File: src/rtl/handshake_pkg.sv
// Shared helpers for the handshake stream blocks: width derivation,
// parameter legality checks and the per-edge transfer classification.
package handshake_pkg;

    typedef enum logic [1:0] {
        XFER_IDLE = 2'b00,
        XFER_POP  = 2'b01,
        XFER_PUSH = 2'b10,
        XFER_BOTH = 2'b11
    } xfer_e;

    function automatic int cnt_width(input int depth);
        return $clog2(depth + 1);
    endfunction

    function automatic int ptr_width(input int depth);
        return (depth > 1) ? $clog2(depth) : 1;
    endfunction

    function automatic bit is_pow2(input int value);
        return (value > 0) && ((value & (value - 1)) == 0);
    endfunction

    function automatic bit params_ok(input int depth, input int af_thresh);
        return is_pow2(depth) && (depth >= 2) && (af_thresh >= 1) && (af_thresh <= depth);
    endfunction

endpackage

File: src/rtl/handshake_out_reg.sv
// Registered head stage: holds the word currently offered downstream and
// refills from storage, or straight from upstream when storage is empty.
module handshake_out_reg #(
    parameter int WORD_WIDTH = 8
) (
    input  logic                  clk,
    input  logic                  rst,
    input  logic                  flush,
    input  logic                  load,
    input  logic                  mem_avail,
    input  logic [WORD_WIDTH-1:0] mem_data,
    input  logic                  push,
    input  logic [WORD_WIDTH-1:0] push_data,
    output logic                  down_valid,
    output logic [WORD_WIDTH-1:0] down_data
);

    // Storage always wins over the bypass so older words leave first.
    always_ff @(posedge clk or posedge rst) begin
        if (rst) begin
            down_valid <= 1'b0;
            down_data  <= '0;
        end else if (flush) begin
            down_valid <= 1'b0;
        end else if (load) begin
            if (mem_avail) begin
                down_valid <= 1'b1;
                down_data  <= mem_data;
            end else if (push) begin
                down_valid <= 1'b1;
                down_data  <= push_data;
            end else begin
                down_valid <= 1'b0;
            end
        end
    end

endmodule

File: src/rtl/handshake_elastic_buf.sv
// Valid/ready elastic buffer: head register plus circular storage, with all
// handshake outputs registered so upstream and downstream never see each other.
module handshake_elastic_buf
    import handshake_pkg::*;
#(
    parameter int WORD_WIDTH = 8,
    parameter int DEPTH      = 4,
    parameter int AF_THRESH  = DEPTH - 1
) (
    input  logic                          clk,
    input  logic                          rst,
    input  logic                          flush,
    input  logic                          up_valid,
    input  logic [WORD_WIDTH-1:0]         up_data,
    output logic                          up_ready,
    output logic                          down_valid,
    output logic [WORD_WIDTH-1:0]         down_data,
    input  logic                          down_ready,
    output logic [cnt_width(DEPTH)-1:0]   count,
    output logic                          almost_full
);

    localparam int CNT_W = cnt_width(DEPTH);
    localparam int PTR_W = ptr_width(DEPTH);
    localparam logic [CNT_W-1:0] FULL_CNT = CNT_W'(DEPTH);
    localparam logic [CNT_W-1:0] AF_CNT   = CNT_W'(AF_THRESH);
    localparam logic [CNT_W-1:0] ONE_CNT  = CNT_W'(1);

    if (!params_ok(DEPTH, AF_THRESH)) begin : g_param_check
        $error("handshake_elastic_buf: DEPTH must be a power of two >= 2 and AF_THRESH in 1..DEPTH");
    end

    logic [WORD_WIDTH-1:0] mem [DEPTH];
    logic [PTR_W-1:0]      wr_ptr;
    logic [PTR_W-1:0]      rd_ptr;
    logic [CNT_W-1:0]      count_next;
    logic                  push;
    logic                  pop;
    logic                  advance;
    logic                  mem_empty;
    logic                  mem_wr;
    logic                  mem_rd;
    xfer_e                 xfer;

    // Storage holds everything behind the head, so it is empty while count <= 1.
    assign push      = up_valid && up_ready;
    assign pop       = down_valid && down_ready;
    assign advance   = !down_valid || down_ready;
    assign mem_empty = (count <= ONE_CNT);
    assign mem_rd    = !flush && advance && !mem_empty;
    assign mem_wr    = !flush && push && !(advance && mem_empty);
    assign xfer      = xfer_e'({push, pop});

    always_comb begin
        count_next = count;
        if (flush) begin
            count_next = '0;
        end else begin
            case (xfer)
                XFER_PUSH: count_next = count + ONE_CNT;
                XFER_POP:  count_next = count - ONE_CNT;
                default:   count_next = count;
            endcase
        end
    end

    always_ff @(posedge clk or posedge rst) begin
        if (rst) begin
            wr_ptr      <= '0;
            rd_ptr      <= '0;
            count       <= '0;
            up_ready    <= 1'b0;
            almost_full <= 1'b0;
        end else begin
            if (flush) begin
                wr_ptr <= '0;
                rd_ptr <= '0;
            end else begin
                if (mem_wr) wr_ptr <= wr_ptr + 1'b1;
                if (mem_rd) rd_ptr <= rd_ptr + 1'b1;
            end
            count       <= count_next;
            up_ready    <= (count_next != FULL_CNT);
            almost_full <= (count_next >= AF_CNT);
        end
    end

    always_ff @(posedge clk) begin
        if (mem_wr) mem[wr_ptr] <= up_data;
    end

    handshake_out_reg #(
        .WORD_WIDTH (WORD_WIDTH)
    ) u_out_reg (
        .clk        (clk),
        .rst        (rst),
        .flush      (flush),
        .load       (advance),
        .mem_avail  (!mem_empty),
        .mem_data   (mem[rd_ptr]),
        .push       (push),
        .push_data  (up_data),
        .down_valid (down_valid),
        .down_data  (down_data)
    );

endmodule

File: config.mk
export PLATFORM = ihp-sg13g2
export DESIGN_NAME = handshake_elastic_buf
export DESIGN_NICKNAME = d
export VERILOG_FILES = /design/src/rtl/handshake_pkg.sv /design/src/rtl/handshake_out_reg.sv /design/src/rtl/handshake_elastic_buf.sv
export SDC_FILE = /design/constraint.sdc
export NUM_CORES = 1
export LEC_CHECK = 0
export BUFFER_PORTS_ARGS = -buffer_cell sg13g2_buf_2
export CAP_MARGIN = 20
export CORE_ASPECT_RATIO = 1.4
export CORE_MARGIN = 22
export CORE_UTILIZATION = 55
export DETAILED_ROUTE_END_ITERATION = 10
export HOLD_SLACK_MARGIN = 0.02
export PLACE_DENSITY_LB_ADDON = 0.05
export SLEW_MARGIN = 40
export SYNTH_ARGS = -nofsm -noshare
export SYNTH_HDL_FRONTEND = slang
export SYNTH_SLANG_ARGS = --single-unit
export TNS_END_PERCENT = 5
File: constraint.sdc
create_clock -name clk -period 2.1 [get_ports clk]
set_input_delay 0.21 -clock clk [delete_from_list [all_inputs] [get_ports clk]]
set_output_delay 0.21 -clock clk [all_outputs]
set_load 0.05 [all_outputs]
==> results of run 1 <==
[kinds of logic (layout without fill, tap and decap cells)]
| family | count (synthesis) | after routing | synth area share [%] |
|---|---|---|---|
| other | 1 | 32 | 0.167 |
| AO/OA/AOI/OAI | 31 | 31 | 7.05 |
| flip-flops | 50 | 50 | 56.4 |
| buffers and inverters | 15 | 58 | 2.67 |
| multiplexers | 42 | 42 | 21.2 |
| XOR/XNOR | 3 | 3 | 1.00 |
| AND/OR/NAND/NOR | 56 | 56 | 11.5 |
[area by class of cell]
type,instances,area [um2]
timing repair buffer,37,316
tie,32,232
inverter,6,32.7
sequential,50,2450
clock inverter,6,32.7
fill,383,2680
clock buffer,9,131
multi-input combinational,132,1770
[synthesized netlist by cell type, types with 2 or more instances]
cell and count:
sg13g2_a21oi_1 13, sg13g2_a221oi_1 2, sg13g2_a22oi_1 3, sg13g2_and2_1 4, sg13g2_buf_1 7, sg13g2_dfrbpq_1 50, sg13g2_inv_1 6, sg13g2_mux2_1 34
sg13g2_mux4_1 8, sg13g2_nand2_1 6, sg13g2_nand2b_1 3, sg13g2_nand3_1 4, sg13g2_nor2_1 22, sg13g2_nor2b_1 2, sg13g2_nor4_2 2, sg13g2_o21ai_1 11
sg13g2_or2_1 9, sg13g2_xor2_1 2
[power by group through the flow]
stage	combinational, mW	clock [mW]	sequential (mW)
after floorplan	0.287	0	1.72
after global placement	0.476	0	1.66
after detailed placement	0.479	0	1.66
after CTS	0.482	0.386	1.64
after global routing	0.518	0.420	1.66
final	0.477	0.378	1.64
[routing by layer]
| metal | up-vias | share of wire, % | global-route usage, % |
|---|---|---|---|
| Metal4 | 2 | 2.8 | 0 |
| Metal5 | - | 0.16 | 0 |
| Metal3 | 23 | 44 | 9.40 |
| Metal2 | 755 | 53 | 15.8 |
| Metal1 | 858 | - | - |
[state kept, by name, indices dropped and copies added (netlist names)]
register,cells
wr_ptr,2
u_out_reg.down_data,8
almost_full,1
u_out_reg.down_valid,1
rd_ptr,2
count,3
up_ready,1
mem,32
[stage by stage]
stage | hold slack [ps] | area (um2) | util [%] | setup WS, ps
floorplan | 299 | 4570 | - | 749
global placement | 294 | 4800 | 62.8 | 601
detailed placement | 296 | 4800 | 62.8 | 599
CTS | 118 | 4970 | 65.0 | 607
global route | 109 | 4970 | 65.0 | 518
finish | 128 | 4970 | 65.0 | 632
[worst paths after layout]
path / start / endpoint / cells after the start
max in group asynchronous: rst / count[0] / 3
worst min-delay path: flush / wr_ptr[0] / 2
min in group asynchronous: rst / up_ready / 2
worst min register to register: u_out_reg.down_data[4] / u_out_reg.down_data[4] / 2
worst max register to register: count[2] / mem[0][0] / 4
worst max-delay path: count[2] / mem[0][0] / 4
[worst reg2reg max path, stage delays in order, from the launching register on]
cell and delay [ps]:
sg13g2_dfrbpq_1 250, sg13g2_nor2_1 140, sg13g2_a21o_2 190, sg13g2_nor4_2 500
sg13g2_mux2_1 280
==> metrics.txt, run 1 <==
peak supply drop=7.44 mV; width of the chip=119 um; logic gate share of total power=19.1%; count of buffer and inverter cells on the critical path=0; Final Skew=4.85 ps; hold crit path type=input pin to flip-flop; detailed-routing iteration count for the pre-antenna-repair pass=4; post-route ant nets=0; number of buffers inserted by port buffering=26; TritonCTS clock tree=built; top cell type by total area after synthesis=sg13g2_dfrbpq_1; Switch Pwr=0.532 mW; most common library cell in the layout ignoring fill and taps=sg13g2_dfrbpq_1; pins over their fanout limit=0; starting utilization of the core area=56.9%; Max H-tree Level=3; final setup violation count=0; Worst Path Arrival=1580 ps; clock input transition at the sequential cells of the worst setup and hold paths=around 50 ps; Antenna Diode Count=0; internal cell power=1.96 mW; number of DRC violations after detailed-routing iteration 0=between 70 and 80; average instance area after synthesis=21.9 um2; post-synthesis to final-layout area growth=14.3%; number of clock sinks=50; core footprint=7640 um2; number of maximum-capacitance violations=0; placed cells=257; count of synthesis-stage warnings from yosys=1; final hold vios=0; largest net degree at the start of global routing=9; number of antenna violations at the first check in global routing=0; power density of the placed cells=between 500 and 600 nW/um2; Clock Latency Late Sink=around 230 ps; GRT Residual Overflow=0; part of the total power dissipated in the clock network=about 15%; kind of capture point of the worst setup path=flip-flop; Worst Path Class, Setup=flip-flop to flip-flop; HPWL after DPL=5300 um; Worst Path Max Fanout=8; leading cell types by total area after synthesis=sg13g2_dfrbpq_1 56%, sg13g2_mux2_1 14%, sg13g2_mux4_1 7.0%; Critical Path Source Type=flip-flop; Cell Rows=27; Main synth FF type=sg13g2_dfrbpq_1; Post-Syn Instances=198; Post-Synthesis Cell Area=4350 um2; proportion of layout cells with a drive suffix above 1=14.7%; actual transition at the worst max-transition pin=635 ps; result of the run=completed; Vias per Instance=6.02; worst stage delay on the critical path=500 ps; sequential area share after synthesis=between 50% and 60%; slack of the worst reg-to-reg path=630 ps; static power due to leakage=about 190 nW; global-route wire length before repair=11500 um; Setup Fix Bufs, Post-CTS=0; fmax=681 MHz; I/O Pins=27; switching fraction of total power=21.3%; most frequent cells in the layout=50 x sg13g2_dfrbpq_1, 34 x sg13g2_mux2_1, 32 x sg13g2_tiehi, 26 x sg13g2_buf_2, 22 x sg13g2_nor2_1; unrepaired setup endpoints after global routing=no; number of standard cells in the final layout excluding fillers=approximately 270; library cells used by synthesis=28; Post-CTS Resized=0; Post-CTS Hold Buffers=0; total vias in the final route=roughly 1600; Final GP Congestion=between 0.4 and 0.5; final wirelength=7300 um; Worst Path Required=2210 ps; setup TNS=0 ps; final worst-path cycle share=between 60% and 70%; cell with the largest stage delay on the worst path=sg13g2_nor4_2; fraction of power consumed by sequential logic=65.7%; final-report max-slew violation count=0; worst relative slew slack=74.7%; power consumption=between 2 and 2.5 mW; post-detailed-route wirelength per cell=26.8 um; Critical Path, Cell by Cell=nor2_1, a21o_2, nor4_2, mux2_1; area share of the largest cell type after synthesis=56.4%; master cell of the clock root buffer=sg13g2_buf_4; wire length on Metal2=3840 um; full die area=17800 um2; Die Y-Extent=149 um; final critical path time including I/O delays and setup=1470 ps; kind of cell adding the most delay to the critical path=simple AND/OR/NAND/NOR gates; routed length on Metal3=between 3000 and 4000 um; Metal4 Routed Length=around 200 um; tapcells inserted=0; final layout net count=around 280; via count of the first global-routing pass=1726; DRC viols=0; Bufs on Longest Clock Path=2; Tot GR Track Use=6.10%; number of synthesized register bits=50; TritonCTS buffer count=9
No activity file was read; power rests on OpenSTA's default activity.
==> inputs of run 2 (changes only) <==
CORE_UTILIZATION = 52   (was 55)
clock period = 1.2 ns   (was 2.1 ns; I/O delays follow)
==> run 2 against run 1 <==
Critical path depth increased by 2. Clock skew about the same. Wire length grew 1.9%.
==> metrics.txt, run 2 (synthesized netlist as in run 1, its figures left out) <==
count of buffer and inverter cells on the critical path=2 (was 0); Tot GR Track Use=5.87% (was 6.10%); power density of the placed cells=856 nW/um2 (was 503 nW/um2); full die area=18500 um2 (was 17800 um2); Final GP Congestion=0.496 (was 0.484); post-route ant nets=0 (unchanged); Worst Path Required=1320 ps (was 2210 ps); master cell of the clock root buffer=sg13g2_buf_4 (unchanged); cell with the largest stage delay on the worst path=sg13g2_dfrbpq_2 (was sg13g2_nor4_2); Critical Path Source Type=flip-flop (unchanged); Vias per Instance=5.68 (was 6.02); Metal4 Routed Length=49 um (was 202 um); register ranked first by flip-flop count=mem (unchanged); final layout net count=296 (was 281); logic gate share of total power=19.9% (was 19.1%); Switch Pwr=0.931 mW (was 0.532 mW); DRC viols=0 (unchanged); most common library cell in the layout ignoring fill and taps=sg13g2_dfrbpq_1 (unchanged); internal cell power=3.46 mW (was 1.96 mW); power consumption=4.39 mW (was 2.50 mW); tapcells inserted=0 (unchanged); Die Y-Extent=152 um (was 149 um); width of the chip=121 um (was 119 um); peak supply drop=8.66 mV (was 7.44 mV); number of standard cells in the final layout excluding fillers=287 (was 272); switching fraction of total power=21.2% (was 21.3%); TritonCTS buffer count=9 (unchanged); post-place instance area=4960 um2 (was 4800 um2); fmax=918 MHz (was 681 MHz); starting utilization of the core area=53.5% (was 56.9%); via count of the first global-routing pass=1770 (was 1726); setup TNS=0 ps (unchanged); routed length on Metal3=3260 um (was 3240 um); most frequent cells in the layout=46 x sg13g2_dfrbpq_1, 34 x sg13g2_mux2_1, 32 x sg13g2_tiehi, 29 x sg13g2_buf_2, 21 x sg13g2_nor2_1 (was 50 x sg13g2_dfrbpq_1, 34 x sg13g2_mux2_1, 32 x sg13g2_tiehi, 26 x sg13g2_buf_2, 22 x sg13g2_nor2_1); proportion of layout cells with a drive suffix above 1=18.1% (was 14.7%); final critical path time including I/O delays and setup=1090 ps (was 1470 ps); Clock Latency Late Sink=240 ps (was 230 ps); part of the total power dissipated in the clock network=14.9% (was 15.2%); Cell Rows=28 (was 27); clock input transition at the sequential cells of the worst setup and hold paths=50 ps (about the same); detailed-routing iteration count for the pre-antenna-repair pass=4 (unchanged); unrepaired setup endpoints after global routing=no (unchanged); number of buffers inserted by port buffering=26 (unchanged); largest net degree at the start of global routing=9 (unchanged); actual transition at the worst max-transition pin=249 ps (was 635 ps); post-detailed-route wirelength per cell=25.9 um (was 26.8 um); wire length on Metal2=4120 um (was 3840 um); core footprint=8130 um2 (was 7640 um2); flip-flop count of the largest register, all copies and words added=32 (unchanged); Post-CTS Hold Buffers=0 (unchanged); result of the run=completed (unchanged); number of clock sinks=50 (unchanged); worst stage delay on the critical path=200 ps (was 500 ps); kind of capture point of the worst setup path=flip-flop (unchanged); fraction of power consumed by sequential logic=65.2% (was 65.7%); HPWL after DPL=5660 um (was 5300 um); post-synthesis to final-layout area growth=18.0% (was 14.3%); final setup violation count=0 (unchanged); Worst Path Arrival=1210 ps (was 1580 ps); Max H-tree Level=3 (unchanged); worst relative slew slack=90.1% (was 74.7%); Worst Path Max Fanout=7 (was 8); pins over their fanout limit=0 (unchanged); Critical Path, Cell by Cell=nand2_1, buf_1, a21oi_1, nand3_1, buf_4, mux2_1 (was nor2_1, a21o_2, nor4_2, mux2_1); Setup Fix Bufs, Post-CTS=0 (unchanged); placed cells=272 (was 257); Worst Path Class, Setup=flip-flop to flip-flop (unchanged); filler cell count=408 (was 383); kind of cell adding the most delay to the critical path=buffers and inverters (was simple AND/OR/NAND/NOR gates); GRT Residual Overflow=0 (unchanged); final-report max-slew violation count=0 (unchanged); Post-Layout Inst Area=5130 um2 (was 4970 um2); I/O Pins=27 (unchanged); final wirelength=7440 um (was 7300 um); total vias in the final route=1631 (was 1638); number of antenna violations at the first check in global routing=0 (unchanged); number of maximum-capacitance violations=0 (unchanged); final worst-path cycle share=90.8% (was 69.9%); TritonCTS clock tree=built (unchanged); Final Skew=5.25 ps (was 4.85 ps); Antenna Diode Count=0 (unchanged); number of DRC violations after detailed-routing iteration 0=53 (was 76); hold crit path type=input pin to flip-flop (unchanged); worst slack on hold paths=70.2 ps (was 128 ps); Bufs on Longest Clock Path=2 (unchanged); global-route wire length before repair=11600 um (was 11500 um); registers with the highest flip-flop counts=mem x32, u_out_reg.down_data x8, count x3 (unchanged); final hold vios=0 (unchanged); static power due to leakage=213 nW (was 190 nW)
run 2: changes by cell type in the layout (fill, tap and decap cells not counted):
cell and delta:
sg13g2_dfrbpq_2 +4, sg13g2_nor2_2 +1, sg13g2_dfrbpq_1 -4, sg13g2_buf_1 +8
sg13g2_nor2_1 -1, sg13g2_buf_4 +3, sg13g2_buf_2 +3, sg13g2_buf_8 +1
run 2: metrics by stage:
stage | setup slack (ps) | utilization, %
after floorplan | -70.0 | -
after CTS | 59.9 | 63.0
final | 110 | 63.1
after detailed placement | 56.6 | 61.0
after global routing | 14.3 | 63.1
after global placement | 60.3 | 61.0
run 2: power by group through the flow:
stage	sequential (mW)	clock, mW	combinational [mW]
final	2.86	0.656	0.872
after global routing	2.88	0.730	0.946
after CTS	2.86	0.679	0.884
after detailed placement	2.89	0	0.879
after global placement	2.90	0	0.858
after floorplan	3.02	0	0.503
run 2: worst register-to-register path, stage delays in order, from the launching register on:
cell	delay, ps
sg13g2_dfrbpq_2	200
sg13g2_nand2_1	80
sg13g2_buf_1	110
sg13g2_a21oi_1	100
sg13g2_nand3_1	180
sg13g2_buf_4	170
sg13g2_mux2_1	150
run 2: layout make-up:
type	instances	area [um2]	share of cell area, %
clock buffer	9	131	2.55
multi-input combinational	132	1780	34.6
inverter	6	32.7	0.637
tie	32	232	4.53
clock inverter	6	32.7	0.637
timing repair buffer	52	468	9.13
sequential	50	2460	47.9
run 2: metal layers:
| layer | GRT usage [%] | share of wire [%] |
|---|---|---|
| Metal2 | 14.8 | 55 |
| Metal5 | 0 | 0 |
| Metal4 | 0 | 0.66 |
| Metal3 | 9.24 | 44 |
run 2: what timing repair did:
action	CTS	global route
hold endpoints to repair	0	0
resized for setup	0	1
setup endpoints to repair	0	6
run 2: path summary, 6_finish.rpt:
path / from / end / slack (ps) / cells after the start
hold / removal: flush / wr_ptr[0] / 70 / 2
setup reg to reg: up_ready / mem[1][1] / 110 / 6
max in group asynchronous: rst / u_out_reg.down_data[1] / 680 / 3
hold reg to reg: u_out_reg.down_data[6] / u_out_reg.down_data[6] / 310 / 2
setup / recovery: up_ready / mem[1][1] / 110 / 6
min in group asynchronous: rst / u_out_reg.down_data[4] / 190 / 2
==> inputs of run 3 (changes only) <==
ABC_AREA = 1   (was default)
CORE_UTILIZATION = 53   (was 52)
==> run 3 against run 2 <==
First-iteration DRC count grew 150%. Combinational power is 1% higher. Critical path depth fell by 1. Worst setup slack improved by 24 ps. Register-to-register slack improved by 20 ps. Final cell count rose by 38%. Clock skew grew 3.7 ps. Power rose by 1.8%. Global-route usage increased by 0.48 points. Maximum frequency up 2.3%. Largest cell class unchanged. Largest power group unchanged. Highest routed layer unchanged.
==> metrics.txt, run 3 <==
result of the run=completed (unchanged); number of DRC violations after detailed-routing iteration 0=131 (was 53); count of buffer and inverter cells on the critical path=1 (was 2); unrepaired setup endpoints after global routing=yes (was no); leading cell types by total area after synthesis=sg13g2_dfrbpq_1 53%, sg13g2_nand2_1 17%, sg13g2_o21ai_1 6.7% (was sg13g2_dfrbpq_1 56%, sg13g2_mux2_1 14%, sg13g2_mux4_1 7.0%); Cell Rows=28 (unchanged); slack of the worst reg-to-reg path=130 ps (was 110 ps); tapcells inserted=0 (unchanged); post-detailed-route wirelength per cell=20.6 um (was 25.9 um); Critical Path Source Type=flip-flop (unchanged); number of maximum-capacitance violations=0 (unchanged); starting utilization of the core area=55.3% (was 53.5%); top cell type by total area after synthesis=sg13g2_dfrbpq_1 (unchanged); final worst-path cycle share=88.8% (was 90.8%); Post-Syn Instances=310 (was 198); reg2reg path depth=5 (was 6); Commonest cells post-synth=105 x sg13g2_nand2_1, 50 x sg13g2_dfrbpq_1, 36 x sg13g2_inv_1, 34 x sg13g2_o21ai_1, 25 x sg13g2_a21oi_1 (was 50 x sg13g2_dfrbpq_1, 34 x sg13g2_mux2_1, 22 x sg13g2_nor2_1, 13 x sg13g2_a21oi_1, 11 x sg13g2_o21ai_1); Tot GR Track Use=6.35% (was 5.87%); Worst Path Required=1300 ps (was 1320 ps); Worst Path Class, Setup=flip-flop to flip-flop (unchanged); full die area=18900 um2 (was 18500 um2); Max H-tree Level=3 (unchanged); startpoint of the most critical hold path=up_data[6] (was flush); count of synthesis-stage warnings from yosys=1 (unchanged); proportion of layout cells with a drive suffix above 1=12.6% (was 18.1%); final wirelength=8170 um (was 7440 um); Critical Path, Cell by Cell=nor2_1, a21oi_2, nand3_1, buf_2, o21ai_1 (was nand2_1, buf_1, a21oi_1, nand3_1, buf_4, mux2_1); worst stage delay on the critical path=210 ps (was 200 ps); wire length on Metal2=4400 um (was 4120 um); worst hold path cell count=3 (was 2); hold crit path type=input pin to flip-flop (unchanged); average instance area after synthesis=14.8 um2 (was 21.9 um2); TritonCTS buffer count=9 (unchanged); Metal4 Routed Length=195 um (was 49 um); sequential area share after synthesis=53.5% (was 56.4%); worst slack on hold paths=47.7 ps (was 70.2 ps); DRC viols=0 (unchanged); number of synthesized register bits=50 (unchanged); Post-Layout Inst Area=5260 um2 (was 5130 um2); setup TNS=0 ps (unchanged); Vias per Instance=5.31 (was 5.68); final setup violation count=0 (unchanged); most frequent cells in the layout=105 x sg13g2_nand2_1, 50 x sg13g2_dfrbpq_1, 42 x sg13g2_inv_1, 34 x sg13g2_o21ai_1, 33 x sg13g2_buf_2 (was 46 x sg13g2_dfrbpq_1, 34 x sg13g2_mux2_1, 32 x sg13g2_tiehi, 29 x sg13g2_buf_2, 21 x sg13g2_nor2_1); post-route ant nets=0 (unchanged); via count of the first global-routing pass=2159 (was 1770); final critical path time including I/O delays and setup=1070 ps (was 1090 ps); I/O Pins=27 (unchanged); final-report max-slew violation count=0 (unchanged); dominant cell by count in the synthesized netlist=sg13g2_nand2_1 (was sg13g2_dfrbpq_1); peak supply drop=4.07 mV (was 8.66 mV); most common library cell in the layout ignoring fill and taps=sg13g2_nand2_1 (was sg13g2_dfrbpq_1); routed length on Metal3=3570 um (was 3260 um); area share of the largest cell type after synthesis=53.5% (was 56.4%); TritonCTS clock tree=built (unchanged); pins over their fanout limit=0 (unchanged); power density of the placed cells=850 nW/um2 (was 856 nW/um2); final hold vios=0 (unchanged); Main synth FF type=sg13g2_dfrbpq_1 (unchanged); Worst Path Max Fanout=8 (was 7); GRT Residual Overflow=0 (unchanged); kind of cell adding the most delay to the critical path=simple AND/OR/NAND/NOR gates (was buffers and inverters); Worst Path Arrival=1170 ps (was 1210 ps); actual transition at the worst max-transition pin=192 ps (was 249 ps); static power due to leakage=202 nW (was 213 nW); Post-Synthesis Cell Area=4580 um2 (was 4350 um2); global-route wire length before repair=13200 um (was 11600 um); HPWL after DPL=6410 um (was 5660 um); post-place instance area=5080 um2 (was 4960 um2); clock input transition at the sequential cells of the worst setup and hold paths=60 ps (was 50 ps); worst relative slew slack=92.4% (was 90.1%); Clock Latency Late Sink=240 ps (about the same); fmax=939 MHz (was 918 MHz); Crit. path cell count=5 (was 6); master cell of the clock root buffer=sg13g2_buf_4 (unchanged); detailed-routing iteration count for the pre-antenna-repair pass=4 (unchanged); core footprint=8280 um2 (was 8130 um2); cell with the largest stage delay on the worst path=sg13g2_dfrbpq_1 (was sg13g2_dfrbpq_2); register ranked first by flip-flop count=mem (unchanged); Final Skew=8.91 ps (was 5.25 ps); final layout net count=405 (was 296); Antenna Diode Count=0 (unchanged); number of clock sinks=50 (unchanged); post-synthesis to final-layout area growth=14.8% (was 18.0%); kind of capture point of the worst setup path=flip-flop (unchanged); number of antenna violations at the first check in global routing=0 (unchanged); Bufs on Longest Clock Path=2 (unchanged); width of the chip=123 um (was 121 um); worst r2r src=count[2] (was up_ready); total vias in the final route=2104 (was 1631); library cells used by synthesis=23 (was 28); largest net degree at the start of global routing=9 (unchanged); Die Y-Extent=154 um (was 152 um); number of buffers inserted by port buffering=26 (unchanged); flip-flop count of the largest register, all copies and words added=32 (unchanged); registers with the highest flip-flop counts=mem x32, u_out_reg.down_data x8, count x3 (unchanged); Final GP Congestion=0.494 (was 0.496); origin of the worst setup path=count[2] (was up_ready)
==> run 3: metal layers <==
layer,up-vias,track usage (%),part of all wire (%)
Metal2,920,16.5,54
Metal5,-,0,0
Metal1,1161,-,-
Metal4,0,0,2.4
Metal3,23,9.77,44
==> run 3: per-stage QoR <==
| stage | utilization (%) | setup slack (ps) | cells | power, mW |
|---|---|---|---|---|
| finish | 63.5 | 135 | 396 | 4.47 |
| global route | 63.5 | -4.62 | 396 | 4.68 |
| CTS | 63.4 | 101 | 395 | 4.49 |
| detailed placement | 61.4 | 122 | 380 | 3.84 |
| global placement | 61.4 | 152 | 380 | 3.81 |
| floorplan | - | 78.5 | 341 | 3.58 |
==> run 3: worst reg2reg max path, delay by kind of cell, from the launching register on <==
family                 cells  stage delay (ps)
AOI/OAI and AO/OA          2              280
buffers and inverters      1              160
DFF                        1              210
and+or+nand+nor            2              280
==> run 3: logic make-up (layout without fill, tap and decap cells) <==
family / count (synthesis) / count (layout) / share of synthesized area (%)
simple gates: 147 / 147 / 25.2
other cells: 1 / 32 / 0.158
xor+xnor: 3 / 3 / 0.951
buf+inv: 49 / 104 / 8.16
flops: 50 / 50 / 53.5
compound gates: 60 / 60 / 12.0
==> run 3: worst paths after layout <==
check | endpoint
worst max register to register | mem[0][5]
worst min-delay path | mem[1][6]
min in group asynchronous | u_out_reg.down_data[0]
worst min register to register | mem[2][5]
worst max-delay path | mem[0][5]
max in group asynchronous | u_out_reg.down_data[2]
==> run 3: report_power, final <==
group          internal, mW  switching, mW  total [mW]
clock network         0.292          0.378       0.669
logic                 0.301          0.582       0.883
registers              2.78          0.137        2.92
==> run 3: area by class of cell <==
cell class,count,area (um2)
tie,32,232
multi-input combinational,210,1750
sequential,50,2450
clock inverter,6,32.7
clock buffer,9,131
fill,489,3020
timing repair buffer,53,468
inverter,36,196
==> run 3: what timing repair did <==
item / CTS / global route
hold buffers: 0 / 0
setup endpoints to repair: 0 / 11
resized for setup: 0 / 2
setup buffers: 0 / 1
